[src/rtl/nvme_sq_issue_pkg.sv]
// nvme_sq_issue_pkg: definitions shared by the SQ issue block and the completion tracker.
//   - Command id field widths, the per-action outstanding limit and the req_id width.
//   - SQE dword offsets, which fix where each field lands inside the 128-bit beats.
//   - The cmd_id packing struct and a helper that widens it to the 16-bit NVMe CID.
// Build-time macros (defaults apply when they are not given on the command line):
//   TRACK_NUM, CMD_ACTION_ID_BITS, CMD_QUEUE_ID_BITS.
`ifndef TRACK_NUM
`define TRACK_NUM 8
`endif
`ifndef CMD_ACTION_ID_BITS
`define CMD_ACTION_ID_BITS 4
`endif
`ifndef CMD_QUEUE_ID_BITS
`define CMD_QUEUE_ID_BITS 4
`endif

package nvme_sq_issue_pkg;
    localparam int CMD_ACTION_ID_BITS = `CMD_ACTION_ID_BITS;
    localparam int CMD_QUEUE_ID_BITS  = `CMD_QUEUE_ID_BITS;
    localparam int TRACK_NUM          = `TRACK_NUM;
    localparam int REQ_ID_BITS        = (TRACK_NUM > 1) ? $clog2(TRACK_NUM) : 1;
    // Credit counters must be able to hold TRACK_NUM itself.
    localparam int CREDIT_BITS        = $clog2(TRACK_NUM + 1);

    // SQE dword offsets; beat k carries dwords 4k..4k+3.
    localparam int SQE_DW_CDW0  = 0;
    localparam int SQE_DW_NSID  = 1;
    localparam int SQE_DW_PRP1  = 6;
    localparam int SQE_DW_PRP2  = 8;
    localparam int SQE_DW_SLBA  = 10;
    localparam int SQE_DW_CDW12 = 12;

    // cmd_id layout, LSB first: sq_index, action_id, req_id. The tracker decodes
    // CQE DW3 with the same struct, so field order must not change.
    typedef struct packed {
        logic [REQ_ID_BITS-1:0]        req_id;
        logic [CMD_ACTION_ID_BITS-1:0] action_id;
        logic [CMD_QUEUE_ID_BITS-1:0]  sq_index;
    } cmd_id_t;

    function automatic logic [15:0] cmd_id_to_cid(input cmd_id_t id);
        return 16'(id);
    endfunction
endpackage

[src/rtl/nvme_sqe_pack.sv]
// nvme_sqe_pack: combinational mapping of a beat index plus command fields onto
// one 128-bit Tx buffer word of an NVMe submission queue entry.
// Ports: i_beat (0..3), i_cid, i_opcode, i_nsid, i_prp1, i_prp2, i_slba, i_nlb -> o_word.
module nvme_sqe_pack
    import nvme_sq_issue_pkg::*;
(
    input  logic [1:0]   i_beat,
    input  logic [15:0]  i_cid,
    input  logic [7:0]   i_opcode,
    input  logic [31:0]  i_nsid,
    input  logic [63:0]  i_prp1,
    input  logic [63:0]  i_prp2,
    input  logic [63:0]  i_slba,
    input  logic [15:0]  i_nlb,
    output logic [127:0] o_word
);
    // Place each field at its dword offset within the selected beat.
    always_comb begin
        o_word = 128'h0;
        case (i_beat)
            2'd0: begin
                o_word[(SQE_DW_CDW0 % 4) * 32 +: 32] = {i_cid, 8'h00, i_opcode};
                o_word[(SQE_DW_NSID % 4) * 32 +: 32] = i_nsid;
            end
            2'd1: begin
                o_word[(SQE_DW_PRP1 % 4) * 32 +: 64] = i_prp1;
            end
            2'd2: begin
                o_word[(SQE_DW_PRP2 % 4) * 32 +: 64] = i_prp2;
                o_word[(SQE_DW_SLBA % 4) * 32 +: 64] = i_slba;
            end
            2'd3: begin
                o_word[(SQE_DW_CDW12 % 4) * 32 +: 16] = i_nlb;
            end
            default: begin
                o_word = 128'h0;
            end
        endcase
    end
endmodule

[src/rtl/nvme_sq_issue.sv]
// nvme_sq_issue: accepts I/O commands, writes each SQE to the Tx buffer as four
// 128-bit beats, then raises a one-cycle tail-doorbell request for its SQ.
// Ports: cmd_* request channel (cmd_ready combinational); tx_* buffer writes;
// sq_tail_* doorbell request; sq_head_* head updates from the completion path;
// track_update_* credit returns; issue_error sticky credit-underflow flag.
// Optional macro NVME_SQ_ISSUE_STATS_EN adds issue_count and credit_stall.
module nvme_sq_issue
    import nvme_sq_issue_pkg::*;
#(
    parameter int TX_ADDR_BITS  = 10,
    parameter int SQ_DEPTH_BITS = 4
) (
    input  logic                          axi_aclk,
    input  logic                          axi_areset,
    input  logic                          cmd_valid,
    output logic                          cmd_ready,
    input  logic [CMD_ACTION_ID_BITS-1:0] cmd_action_id,
    input  logic [CMD_QUEUE_ID_BITS-1:0]  cmd_sq_index,
    input  logic [7:0]                    cmd_opcode,
    input  logic [31:0]                   cmd_nsid,
    input  logic [63:0]                   cmd_prp1,
    input  logic [63:0]                   cmd_prp2,
    input  logic [63:0]                   cmd_slba,
    input  logic [15:0]                   cmd_nlb,
    output logic                          tx_write_valid,
    output logic [TX_ADDR_BITS-1:0]       tx_waddr,
    output logic [127:0]                  tx_wdata,
    output logic                          sq_tail_valid,
    output logic [CMD_QUEUE_ID_BITS-1:0]  sq_tail_index,
    output logic [SQ_DEPTH_BITS-1:0]      sq_tail_value,
    input  logic                          sq_head_valid,
    input  logic [CMD_QUEUE_ID_BITS-1:0]  sq_head_index,
    input  logic [SQ_DEPTH_BITS-1:0]      sq_head_value,
    input  logic                          track_update_done,
    input  logic [CMD_ACTION_ID_BITS-1:0] track_update_id,
    input  logic [1:0]                    track_update_data,
    output logic                          issue_error
`ifdef NVME_SQ_ISSUE_STATS_EN
    ,
    output logic [31:0]                   issue_count,
    output logic                          credit_stall
`endif
);
    localparam int ACT_W  = CMD_ACTION_ID_BITS;
    localparam int QID_W  = CMD_QUEUE_ID_BITS;
    localparam int NUM_ACT = 1 << ACT_W;
    localparam int NUM_SQ  = 1 << QID_W;

    typedef enum logic [2:0] {IDLE, BEAT0, BEAT1, BEAT2, BEAT3, RING} state_t;

    state_t                   r_state;
    logic [SQ_DEPTH_BITS-1:0] r_tail    [NUM_SQ];
    logic [SQ_DEPTH_BITS-1:0] r_head    [NUM_SQ];
    logic [REQ_ID_BITS-1:0]   r_req_ctr [NUM_ACT];
    logic [CREDIT_BITS-1:0]   r_credit  [NUM_ACT];
    logic [CREDIT_BITS-1:0]   w_credit_nxt [NUM_ACT];

    logic [ACT_W-1:0]         r_act;
    logic [QID_W-1:0]         r_sq;
    logic [REQ_ID_BITS-1:0]   r_req_id;
    logic [SQ_DEPTH_BITS-1:0] r_cur_tail;
    logic [7:0]               r_opcode;
    logic [31:0]              r_nsid;
    logic [63:0]              r_prp1;
    logic [63:0]              r_prp2;
    logic [63:0]              r_slba;
    logic [15:0]              r_nlb;
    logic                     r_tx_valid;
    logic                     r_db_valid;
    logic [QID_W-1:0]         r_db_index;
    logic [SQ_DEPTH_BITS-1:0] r_db_value;
    logic                     r_error;

    logic                     w_ready;
    logic                     w_accept;
    logic                     w_ret;
    logic                     w_ret_err;
    logic [1:0]               w_beat;
    logic [SQ_DEPTH_BITS-1:0] w_tail_next;
    logic [127:0]             w_wdata;
    logic                     w_unused_trk;

    // Full when advancing the tail would collide with the head (one slot kept empty).
    assign w_ready  = (r_state == IDLE) && !axi_areset
                   && (r_credit[cmd_action_id] < CREDIT_BITS'(TRACK_NUM))
                   && ((r_tail[cmd_sq_index] + SQ_DEPTH_BITS'(1)) != r_head[cmd_sq_index]);
    assign w_accept = cmd_valid && w_ready;
    assign w_ret    = track_update_done && track_update_data[0];
    assign w_unused_trk = track_update_data[1];
    assign w_tail_next  = r_cur_tail + SQ_DEPTH_BITS'(1);

    // Next credit count per action: an accept and a return on the same action cancel.
    always_comb begin
        w_ret_err = 1'b0;
        for (int a = 0; a < NUM_ACT; a++) begin
            w_credit_nxt[a] = r_credit[a];
            if (w_accept && (cmd_action_id == ACT_W'(a))) begin
                if (!(w_ret && (track_update_id == ACT_W'(a)))) begin
                    w_credit_nxt[a] = r_credit[a] + CREDIT_BITS'(1);
                end else begin
                    w_credit_nxt[a] = r_credit[a];
                end
            end else if (w_ret && (track_update_id == ACT_W'(a))) begin
                if (r_credit[a] == CREDIT_BITS'(0)) begin
                    w_ret_err = 1'b1;
                end else begin
                    w_credit_nxt[a] = r_credit[a] - CREDIT_BITS'(1);
                end
            end else begin
                w_credit_nxt[a] = r_credit[a];
            end
        end
    end

    // Beat index follows the FSM state.
    always_comb begin
        case (r_state)
            BEAT0:   w_beat = 2'd0;
            BEAT1:   w_beat = 2'd1;
            BEAT2:   w_beat = 2'd2;
            BEAT3:   w_beat = 2'd3;
            default: w_beat = 2'd0;
        endcase
    end

    nvme_sqe_pack u_pack (
        .i_beat   (w_beat),
        .i_cid    (cmd_id_to_cid(cmd_id_t'{req_id: r_req_id, action_id: r_act, sq_index: r_sq})),
        .i_opcode (r_opcode),
        .i_nsid   (r_nsid),
        .i_prp1   (r_prp1),
        .i_prp2   (r_prp2),
        .i_slba   (r_slba),
        .i_nlb    (r_nlb),
        .o_word   (w_wdata)
    );

    // Issue FSM plus the per-SQ and per-action bookkeeping it owns.
    always_ff @(posedge axi_aclk) begin
        if (axi_areset) begin
            r_state    <= IDLE;
            r_act      <= '0;
            r_sq       <= '0;
            r_req_id   <= '0;
            r_cur_tail <= '0;
            r_opcode   <= 8'h00;
            r_nsid     <= 32'h0;
            r_prp1     <= 64'h0;
            r_prp2     <= 64'h0;
            r_slba     <= 64'h0;
            r_nlb      <= 16'h0;
            r_tx_valid <= 1'b0;
            r_db_valid <= 1'b0;
            r_db_index <= '0;
            r_db_value <= '0;
            r_error    <= 1'b0;
            for (int s = 0; s < NUM_SQ; s++) begin
                r_tail[s] <= '0;
                r_head[s] <= '0;
            end
            for (int a = 0; a < NUM_ACT; a++) begin
                r_req_ctr[a] <= '0;
                r_credit[a]  <= '0;
            end
        end else begin
            for (int a = 0; a < NUM_ACT; a++) begin
                r_credit[a] <= w_credit_nxt[a];
            end
            if (w_ret_err) begin
                r_error <= 1'b1;
            end
            if (sq_head_valid) begin
                r_head[sq_head_index] <= sq_head_value;
            end
            case (r_state)
                IDLE: begin
                    if (w_accept) begin
                        r_act      <= cmd_action_id;
                        r_sq       <= cmd_sq_index;
                        r_req_id   <= r_req_ctr[cmd_action_id];
                        r_cur_tail <= r_tail[cmd_sq_index];
                        r_opcode   <= cmd_opcode;
                        r_nsid     <= cmd_nsid;
                        r_prp1     <= cmd_prp1;
                        r_prp2     <= cmd_prp2;
                        r_slba     <= cmd_slba;
                        r_nlb      <= cmd_nlb;
                        r_req_ctr[cmd_action_id] <=
                            (r_req_ctr[cmd_action_id] == REQ_ID_BITS'(TRACK_NUM - 1))
                            ? '0 : r_req_ctr[cmd_action_id] + REQ_ID_BITS'(1);
                        r_tx_valid <= 1'b1;
                        r_state    <= BEAT0;
                    end
                end
                BEAT0: r_state <= BEAT1;
                BEAT1: r_state <= BEAT2;
                BEAT2: r_state <= BEAT3;
                BEAT3: begin
                    r_tx_valid   <= 1'b0;
                    r_tail[r_sq] <= w_tail_next;
                    r_db_valid   <= 1'b1;
                    r_db_index   <= r_sq;
                    r_db_value   <= w_tail_next;
                    r_state      <= RING;
                end
                RING: begin
                    r_db_valid <= 1'b0;
                    r_state    <= IDLE;
                end
                default: begin
                    r_tx_valid <= 1'b0;
                    r_db_valid <= 1'b0;
                    r_state    <= IDLE;
                end
            endcase
        end
    end

    assign cmd_ready      = w_ready;
    assign tx_write_valid = r_tx_valid;
    assign tx_waddr       = TX_ADDR_BITS'({r_sq, r_cur_tail, w_beat});
    assign tx_wdata       = w_wdata;
    assign sq_tail_valid  = r_db_valid;
    assign sq_tail_index  = r_db_index;
    assign sq_tail_value  = r_db_value;
    assign issue_error    = r_error;

`ifdef NVME_SQ_ISSUE_STATS_EN
    logic [31:0] r_issue_count;

    // Accepted-command counter, free-running with natural wrap.
    always_ff @(posedge axi_aclk) begin
        if (axi_areset) begin
            r_issue_count <= 32'h0;
        end else if (w_accept) begin
            r_issue_count <= r_issue_count + 32'd1;
        end else begin
            r_issue_count <= r_issue_count;
        end
    end

    assign issue_count  = r_issue_count;
    assign credit_stall = (r_state == IDLE) && !axi_areset && cmd_valid && !w_ready;
`endif
endmodule

[config.mk]
export PLATFORM = ihp-sg13g2
export DESIGN_NAME = nvme_sq_issue
export DESIGN_NICKNAME = d
export VERILOG_FILES = /design/src/rtl/nvme_sq_issue_pkg.sv /design/src/rtl/nvme_sqe_pack.sv /design/src/rtl/nvme_sq_issue.sv
export SDC_FILE = /design/constraint.sdc
export NUM_CORES = 1
export LEC_CHECK = 0
export BUFFER_PORTS_ARGS = -buffer_cell sg13g2_buf_4
export CORE_ASPECT_RATIO = 2
export CORE_MARGIN = 20
export CORE_UTILIZATION = 47
export CTS_BUF_LIST = sg13g2_buf_8
export DETAILED_ROUTE_END_ITERATION = 16
export MAX_ROUTING_LAYER = Metal4
export PLACE_DENSITY = 0.68
export SETUP_SLACK_MARGIN = 0.15
export SYNTH_ARGS = -nofsm -noshare
export SYNTH_HDL_FRONTEND = slang
export SYNTH_HIERARCHICAL = 1
export SYNTH_SLANG_ARGS = --single-unit
[constraint.sdc]
create_clock -name axi_aclk -period 3.6 [get_ports axi_aclk]
set_input_delay 0.72 -clock axi_aclk [delete_from_list [all_inputs] [get_ports axi_aclk]]
set_output_delay 0.72 -clock axi_aclk [all_outputs]
set_load 0.02 [all_outputs]
==> results of run 1 <==
## sequential cells by signal, indices dropped and copies added (netlist names), 8 cells and up
| register | flops |
|---|---|
| r_head | 64 |
| r_prp2 | 64 |
| r_tail | 64 |
| r_opcode | 8 |
| r_credit | 64 |
| r_req_ctr | 48 |
| r_nsid | 32 |
| r_slba | 64 |
| r_nlb | 16 |
| r_prp1 | 64 |
## cell usage after synthesis (2+ instances only)
cell type and number:
a21o_1 13, a21oi_1 365, a21oi_2 14, a221oi_1 26, a22oi_1 25, and2_1 48
and3_1 7, and4_1 6, buf_1 210, buf_16 19, buf_2 75, buf_4 16
buf_8 44, dfrbpq_1 517, inv_1 108, mux2_1 46, mux4_1 53, nand2_1 784
nand2_2 4, nand2b_1 77, nand2b_2 3, nand3_1 163, nand3b_1 80, nand4_1 21
nor2_1 102, nor2_2 3, nor2b_1 60, nor2b_2 2, nor3_1 42, nor4_1 12
nor4_2 10, o21ai_1 261, or2_1 20, or3_1 2, xnor2_1 14, xor2_1 7
## layer usage
metal	GRT usage (%)	up-vias
Metal4	0.5899	0
Metal2	29.73	11500
Metal5	-	-
Metal3	15.39	682
Metal1	-	12890
## worst min-delay path, stage by stage, from the launching register on
cell and delay [ps]:
dfrbpq_1 170, nand3_1 40, o21ai_1 40
## logic make-up after synthesis
logic type / synth area share, %
AND/OR/NAND/NOR: 23.17
AO/OA/AOI/OAI: 12.83
flip-flops: 48.44
buffers and inverters: 9.446
multiplexers: 5.497
XOR/XNOR: 0.5830
other: 0.02776
## per-stage QoR
stage	area, µm²	hold slack, ps	setup slack, ps
final	62810	287.6	365.5
after global routing	62810	304.8	209.4
after CTS	62810	289.9	352.2
after detailed placement	60500	280.3	159.4
after global placement	60500	275.5	199.4
after floorplan	56060	266.4	872.5
## report_power, final
part | total, µW | switching (µW) | internal (µW)
combinational | 1270 | 719 | 552
sequential | 8110 | 73.9 | 8040
clock | 3550 | 1570 | 1980
total | 12900 | 2360 | 10600
## worst max path at each step
stage / endpoint / slack [ps] / cells past startpoint
2_1_floorplan: cmd_ready / 870 / 11
3_3_place_gp: r_nsid[23] / 200 / 15
3_5_place_dp: r_prp2[54] / 160 / 15
4_1_cts: cmd_ready / 350 / 13
5_1_grt: cmd_ready / 210 / 13
6_report: cmd_ready / 370 / 13
## area by class of cell
cell class	instances	area, µm²	area share [%]
Timing Repair Buffer	760	8794	14.00
Tie cell	522	3788	6.032
Sequential cell	517	25330	40.33
Multi-Input combinational cell	2274	22010	35.04
Clock buffer	97	2288	3.643
Clock inverter	2	12.70	0.02022
Inverter	108	587.9	0.9360
==> impl_metrics.yaml, run 1 <==
drt:
  metal3_length_mm: 49.13
  top_layer: "Metal4"
  wl_metal2_mm: 67.37
  drtIter0Drc: 1470
  antenna_left: 0
  vias: 25070
  viasPerCell: 5.857
  firstDrtPassIters: 5
  route.detailed.drc: 0
  routed-wl-metal4_mm: 5.761
  drt-total-wl_mm: 122.3
  wl_per_cell_um: 28.57
timing:
  drv_fanout: 1
  fin_setup_tns_ps: 0
  setup_viol: 0
  skew_ps: 15.25
  final_max_slew_viol_count: 0
  finalHoldViolCount: 0
  tightestPinTransition_ps: 696.3
  period_needed_ps: 3234
  max_freq_mhz: 309.2
  slew_headroom_pct: 72.23
  rsz0062_at_grt: "no"
  period_share_pct: 89.85
critical_path:
  crit_fanout: 8
  startpoint: "cmd_sq_index[2]"
  cp_cell_sequence: "buf_4 -> buf_8 -> buf_4 -> mux4_1 -> a22oi_1 -> nand2_1 -> xnor2_1 -> xnor2_1 -> buf_1 -> inv_1 -> nand2_1 -> and2_1 -> buf_4"
  crit_slowest_cell: "mux4_1"
  criticalPathCategory: "in -> out"
  slowest_delay_ps: 250
  cp-start-kind: "input pin"
  cpMostUsedCell: "buf_4"
  end_kind: "primary output"
  r2r_start: "r_tail[5][0]"
  arrival_ps: 2510
  ff2ff_path_depth: 13
  r2r_end: "r_prp2[54]"
  cp_top_family: "buffers and inverters"
  crit_buf_inv: 6
  critical_path_required_ps: 2880
  rrSetupSlack_ps: 1040
layout:
  drive_gt1_share_pct: 13.93
  final_cell_mix: "784 x nand2_1, 517 x dfrbpq_1, 517 x tiehi"
  fillers: 6215
  fin_util_pct: 56.85
  n_antenna_cell: 0
  syn_to_final_growth_pct: 20.12
  final_common_cell: "nand2_1"
  finalNetCount: 4540
  final_cells: 4280
clocking:
  cts_made_buffers: 82
  postCtsHoldBufs: 0
  clock_latency_ps: 370
  cts_setup_buffers: 0
  ctsHtreeMaxLevel: 4
  cts_root_buf: "buf_8"
  clk_pin_slew_ps: 30
  clock_path_buffers: 3
  cts_resized: 0
  clkSinkCount: 517
  tritoncts: "done"
power_and_ir_drop:
  ir_worst_vdd_uv: 6218
  pwr_density_cell_mw_per_mm2: 206.0
  leakagePower_uw: 3.266
  total_power_uw: 12940
outcome:
  violations: "fanout limit"
  status: "finished, violations left"
yosys:
  ys_ff_latch: 517
  synthesis.yosys.warnings: 4
  synth.distinct_cells: 43
  synth_top_area_share_pct: 48.44
  syn-instance-count: 3266
  synthTopCellsByArea: "dfrbpq_1 48%, nand2_1 11%, a21oi_1 6.3%, o21ai_1 4.5%, mux4_1 3.9%"
  synth_top_cell_by_area: "dfrbpq_1"
  seq_area_frac_synth_pct: 48.44
  synth.avg_cell_area_um2: 16.01
  synth_flop_cell: "dfrbpq_1"
  syn_area_mm2: 0.05229
grt:
  grtUsageTotal_pct: 15.25
  first_global_vias: 24180
  antenna_found_initial: 0
  grt_first_pass_wirelength_mm: 180.7
  grt_max_degree: 17
  grt-ovfl-total: 0
floorplan:
  start_util_pct: 47.33
  row_count: 124
  die_area_mm2: 0.1412
  floorplan.die.width_um: 275.9
  fp.dieH_um: 511.7
  design.core.area_mm2: 0.1105
  nWellTaps: 0
  io_pins: 425
placed_design:
  placed_cells_incl_taps: 4181
  io_buffers: 423
  place_hpwl_mm: 100.6
  routabilityCongestion: 0.7281
hold_path:
  hp-start: "r_tail[4][0]"
  min_path_cells: 2
  min_to: "r_tail[4][0]"
  min_path_type: "reg -> reg"
flow_run:
  max_cap_violations: 0
Note: power is estimated with default switching activity, not from simulation.
==> inputs of run 2 (changes only) <==
--- a/config.mk
+++ b/config.mk
@@ -5,14 +5,14 @@
 export SDC_FILE = /design/constraint.sdc
 export NUM_CORES = 1
 export LEC_CHECK = 0
-export BUFFER_PORTS_ARGS = -buffer_cell sg13g2_buf_4
 export CORE_ASPECT_RATIO = 2
 export CORE_MARGIN = 20
-export CORE_UTILIZATION = 47
+export CORE_UTILIZATION = 45
 export CTS_BUF_LIST = sg13g2_buf_8
 export DETAILED_ROUTE_END_ITERATION = 16
+export DONT_BUFFER_PORTS = 1
+export GPL_ROUTABILITY_DRIVEN = 0
 export MAX_ROUTING_LAYER = Metal4
-export PLACE_DENSITY = 0.68
 export SETUP_SLACK_MARGIN = 0.15
 export SYNTH_ARGS = -nofsm -noshare
 export SYNTH_HDL_FRONTEND = slang
==> run 2 against run 1 <==
Effect of this change:
- critical path depth decreased by 4
- setup slack gained 81 ps
- combinational power down 27%
- sequential power about the same
- first-iteration DRC count is 6.7% lower
- clock power about the same
- sequential share of layout area increased by 4.7 points
- die area rose by 3.9%
- power decreased by 2.6%
- via count shrank 8.6%
- the flow still finishes with violations (fanout limit)
- non-clock buffer count is 501 lower
- critical path type is now reg -> out
- hold slack hardly changed
==> impl_metrics.yaml, run 2 (synthesis gave the netlist of run 1 again) <==
timing:
  finalHoldViolCount: 0
  drv_fanout: 1
  final_max_slew_viol_count: 0
  period_share_pct: 87.59
  slew_headroom_pct: 68.88
  period_needed_ps: 3153
  setup_ws_ps: 446.7
  skew_ps: 18.17
  rsz0062_at_grt: "no"
  setup_viol: 0
  hold_slack_ps: 287.1
  tightestPinTransition_ps: 780.2
  fin_setup_tns_ps: 0
  max_freq_mhz: 317.1
drt:
  drtIter0Drc: 1371
  drt-total-wl_mm: 114.8
  route.detailed.drc: 0
  vias: 22920
  viasPerCell: 6.064
  antenna_left: 0
  firstDrtPassIters: 5
  wl_per_cell_um: 30.37
grt:
  grtUsageTotal_pct: 13.89
  grt-ovfl-total: 0
  grt_first_pass_wirelength_mm: 168.9
  grt_max_degree: 355
  first_global_vias: 22010
  antenna_found_initial: 0
critical_path:
  cp_cell_sequence: "nor2_1 -> nand2_1 -> o21ai_1 -> nand2b_2 -> buf_1 -> buf_1 -> buf_1 -> buf_1 -> o21ai_1"
  cp-start-kind: "register"
  rrSetupSlack_ps: 970
  crit_slowest_cell: "nand2b_2"
  criticalPathCategory: "reg -> out"
  r2r_end: "r_slba[19]"
  cpMostUsedCell: "buf_1"
  arrival_ps: 2430
  critical_path_required_ps: 2880
  ff2ff_path_depth: 15
  slowest_delay_ps: 300
  end_kind: "primary output"
  r2r_start: "r_tail[5][0]"
  crit_fanout: 8
power_and_ir_drop:
  leakagePower_uw: 3.834
  ir_worst_vdd_uv: 7816
  pwr_density_cell_mw_per_mm2: 224.1
  switching_share_pct: 17.64
  p_switching_uw: 2223
  comb_power_share_pct: 7.4
  pwr-share-clk_pct: 28.2
  total_power_uw: 12600
  p_int_uw: 10370
  pwr-share-seq_pct: 64.4
outcome:
  violations: "fanout limit"
  status: "finished, violations left"
flow_run:
  max_cap_violations: 0
hold_path:
  min_path_type: "reg -> reg"
  min_path_cells: 2
  min_to: "r_tail[12][2]"
  hp-start: "r_tail[12][2]"
placed_design:
  place_ws_ps: -26.93
  placed_cells_incl_taps: 3676
  place_hpwl_mm: 90.54
  io_buffers: 0
clocking:
  clk_pin_slew_ps: 30
  clock_latency_ps: 370
  clkSinkCount: 517
  cts_root_buf: "buf_8"
  ctsHtreeMaxLevel: 4
  clock_path_buffers: 3
  tritoncts: "done"
  cts_made_buffers: 82
layout:
  finalNetCount: 4039
  final_cell_mix: "784 x nand2_1, 517 x dfrbpq_1, 517 x tiehi"
  final_common_cell: "nand2_1"
  final_cells: 3779
  syn_to_final_growth_pct: 7.520
  drive_gt1_share_pct: 4.816
  seq_area_mm2: 0.02533
  multi_input_area_mm2: 0.02201
  fillers: 6784
  n_antenna_cell: 0
floorplan:
  start_util_pct: 45.65
  row_count: 126
  floorplan.die.width_um: 281.0
  fp.dieH_um: 522.1
  design.core.area_mm2: 0.1145
  nWellTaps: 0
  io_pins: 425
  die_area_mm2: 0.1467
==> run 2: worst max-delay path by stage <==
stage                               start  slack [ps]           end
after CTS                      r_state[0]         360  tx_wdata[87]
final                          r_state[1]         450  tx_wdata[87]
after global routing           r_state[1]         180  tx_wdata[87]
after floorplan           cmd_sq_index[2]         870     cmd_ready
after detailed placement  cmd_sq_index[2]         -30    r_slba[53]
after global placement    cmd_sq_index[2]         170    r_prp1[53]
==> run 2: worst max-delay path, delay by kind of cell, from the launching register on <==
family / cells / cell delay [ps]
buf+inv: 4 / 650
flops: 1 / 250
simple gates: 3 / 630
compound gates: 2 / 530
==> run 2: metal layers <==
metal   up-vias  GRT usage, %  wire length [µm]
Metal1    11870             -                 -
Metal2    10480         26.48             62360
Metal3      563         14.59             48100
Metal4        0        0.3890              4316
Metal5        -             -                 0
==> run 2: power by group through the flow <==
| stage | sequential, µW | clock, µW | combinational [µW] |
|---|---|---|---|
| 2_1_floorplan | 8170 | 0 | 875 |
| 3_3_place_gp | 8200 | 0 | 914 |
| 3_5_place_dp | 8200 | 0 | 924 |
| 4_1_cts | 8120 | 3580 | 925 |
| 5_1_grt | 8130 | 3800 | 1040 |
| 6_report | 8120 | 3550 | 930 |
==> run 2: what timing repair did <==
| item | in CTS | in global routing |
|---|---|---|
| gates resized for setup | 0 | 0 |
| hold buffers | 0 | 0 |
| endpoints found under the setup margin | 0 | 3 |
| setup buffers | 0 | 4 |
==> run 2: per-stage QoR <==
step	area (µm²)	utilization [%]
global placement	53880	47.04
floorplan	56060	-
finish	56220	49.08
CTS	56190	49.06
detailed placement	53890	47.05
global route	56220	49.08
==> run 2: area by class of cell <==
class | count | area share [%]
flip-flops and latches | 517 | 45.05
clock inverters | 2 | 0.02259
inverters | 108 | 1.046
repair buffers | 259 | 3.928
tie cells | 522 | 6.739
clock buffers | 97 | 4.070
multi-input cells | 2274 | 39.14
==> inputs of run 3 (changes only) <==
--- a/config.mk
+++ b/config.mk
@@ -5,10 +5,10 @@
 export SDC_FILE = /design/constraint.sdc
 export NUM_CORES = 1
 export LEC_CHECK = 0
+export CAP_MARGIN = 10
 export CORE_ASPECT_RATIO = 2
 export CORE_MARGIN = 20
 export CORE_UTILIZATION = 45
-export CTS_BUF_LIST = sg13g2_buf_8
 export DETAILED_ROUTE_END_ITERATION = 16
 export DONT_BUFFER_PORTS = 1
 export GPL_ROUTABILITY_DRIVEN = 0
==> run 3 against run 2 <==
Effect of this change:
- die area unchanged
- critical endpoint unchanged
- the flow still finishes with violations (fanout limit)
- cell count about the same
- routed wire length up 0.81%
- global-route usage up 0.12 points
- clock power up 65%
- flip-flop and latch count unchanged
- maximum frequency up 3.4%
- clock-buffer cell count up 1
- critical path depth unchanged
- register-to-register slack about the same
- combinational power about the same
- clock skew down 1.0 ps
==> impl_metrics.yaml, run 3 (synthesis gave the netlist of run 1 again) <==
clocking:
  ctsHtreeMaxLevel: 4
  tritoncts: "done"
  cts_made_buffers: 82
  clk_pin_slew_ps: 20
  postCtsHoldBufs: 0
  cts_resized: 0
  clock_latency_ps: 340
  cts_root_buf: "buf_16"
  clock_path_buffers: 3
  clkSinkCount: 517
grt:
  grt_max_degree: 355
  grtUsageTotal_pct: 14.00
  antenna_found_initial: 0
  grt_first_pass_wirelength_mm: 170.2
  first_global_vias: 22050
  grt-ovfl-total: 0
floorplan:
  nWellTaps: 0
  row_count: 126
  fp.dieH_um: 522.1
  start_util_pct: 45.65
  io_pins: 425
  floorplan.die.width_um: 281.0
  design.core.area_mm2: 0.1145
  die_area_mm2: 0.1467
timing:
  setup_viol: 0
  setup_ws_ps: 550.7
  drv_fanout: 1
  hold_slack_ps: 286.6
  rsz0062_at_grt: "no"
  period_share_pct: 84.70
  max_freq_mhz: 327.9
  tightestPinTransition_ps: 652.4
  finalHoldViolCount: 0
  skew_ps: 17.12
  period_needed_ps: 3049
  final_max_slew_viol_count: 0
  slew_headroom_pct: 73.98
hold_path:
  min_path_type: "reg -> reg"
  min_path_cells: 2
critical_path:
  ff2ff_path_depth: 15
  criticalPathCategory: "reg -> out"
  cp-start-kind: "register"
  critical_path_required_ps: 2880
  r2r_start: "r_tail[5][0]"
  end_kind: "primary output"
  r2r_end: "r_prp1[53]"
  startpoint: "r_state[1]"
  rrSetupSlack_ps: 970
  arrival_ps: 2330
  worstSetupEndpoint: "tx_wdata[87]"
  crit_fanout: 8
drt:
  viasPerCell: 6.085
  antenna_left: 0
  routed-wl-metal4_mm: 4.372
  firstDrtPassIters: 5
  wl_per_cell_um: 30.63
  wl_metal2_mm: 63.07
  drtIter0Drc: 1288
  route.detailed.drc: 0
  drt-total-wl_mm: 115.7
  vias: 22990
  metal3_length_mm: 48.28
placed_design:
  io_buffers: 0
  place_hpwl_mm: 90.54
  placed_cells_incl_taps: 3676
  place_ws_ps: -26.93
layout:
  finalNetCount: 4039
  syn_to_final_growth_pct: 11.58
  final_cell_mix: "784 x nand2_1, 517 x dfrbpq_1, 517 x tiehi"
  final_common_cell: "nand2_1"
  fillers: 6582
  fin_util_pct: 50.94
  final_cells: 3778
  drive_gt1_share_pct: 4.817
  n_antenna_cell: 0
power_and_ir_drop:
  ir_worst_vdd_uv: 13240
  pwr-share-clk_pct: 39.2
  pwr-share-seq_pct: 54.6
  leakagePower_uw: 3.775
  total_power_uw: 14910
  switching_share_pct: 17.25
  p_switching_uw: 2573
  comb_power_share_pct: 6.2
  p_int_uw: 12330
  pwr_density_cell_mw_per_mm2: 255.6
flow_run:
  max_cap_violations: 0
outcome:
  status: "finished, violations left"
  violations: "fanout limit"
## run 3: changes by cell type in the layout (fill, tap and decap cells not counted)
cell and delta:
buf_16 +97, buf_8 -96, inv_1 -1, inv_2 -1
## run 3: layout make-up
cell class	count	area (µm²)	share of cell area (%)
flip-flops and latches	517	25330	43.41
repair buffers	259	2208	3.785
tie cells	522	3788	6.494
inverters	108	587.9	1.008
clock buffers	98	4424	7.582
multi-input cells	2274	22010	37.72
## run 3: worst min-delay path by stage
stage,endpoint,slack [ps],start
finish,r_tail[12][2],290,r_tail[12][2]
CTS,r_tail[0][2],290,r_tail[0][2]
detailed placement,r_tail[0][2],280,r_tail[0][2]
global placement,r_tail[3][1],270,r_tail[3][1]
global route,r_tail[6][1],300,r_tail[6][1]
floorplan,r_tail[12][0],270,r_tail[12][0]
## run 3: stage by stage
step	cell area (µm²)	TNS [ps]
2_1_floorplan	56060	0
3_3_place_gp	53880	0
3_5_place_dp	53890	-138.3
4_1_cts	58310	0
5_1_grt	58340	0
6_report	58340	0
## run 3: routing by layer
metal	share of wire [%]	track usage, %	up-vias
Metal5	0	-	-
Metal4	3.8	0.4445	0
Metal3	42	14.60	561
Metal2	55	26.79	10560
Metal1	-	-	11870
## run 3: worst max-delay path, cell delays in order, from the launching register on
cell and delay (ps):
dfrbpq_1 240, nor2_1 100, nand2_1 240, o21ai_1 220, nand2b_2 280, buf_1 160
buf_1 170, buf_1 170, buf_1 130, o21ai_1 280
## run 3: power groups by stage
stage | logic [µW] | registers, µW | clock network, µW
after global routing | 1040 | 8150 | 6100
after global placement | 914 | 8200 | 0
after floorplan | 875 | 8170 | 0
final | 928 | 8140 | 5850
after CTS | 927 | 8140 | 5880
after detailed placement | 924 | 8200 | 0
## run 3: what timing repair did
item                                   4_1_cts  5_1_grt
setup endpoints to repair                    0       13
setup buffers                                0        4
endpoints found under the hold margin        0        0
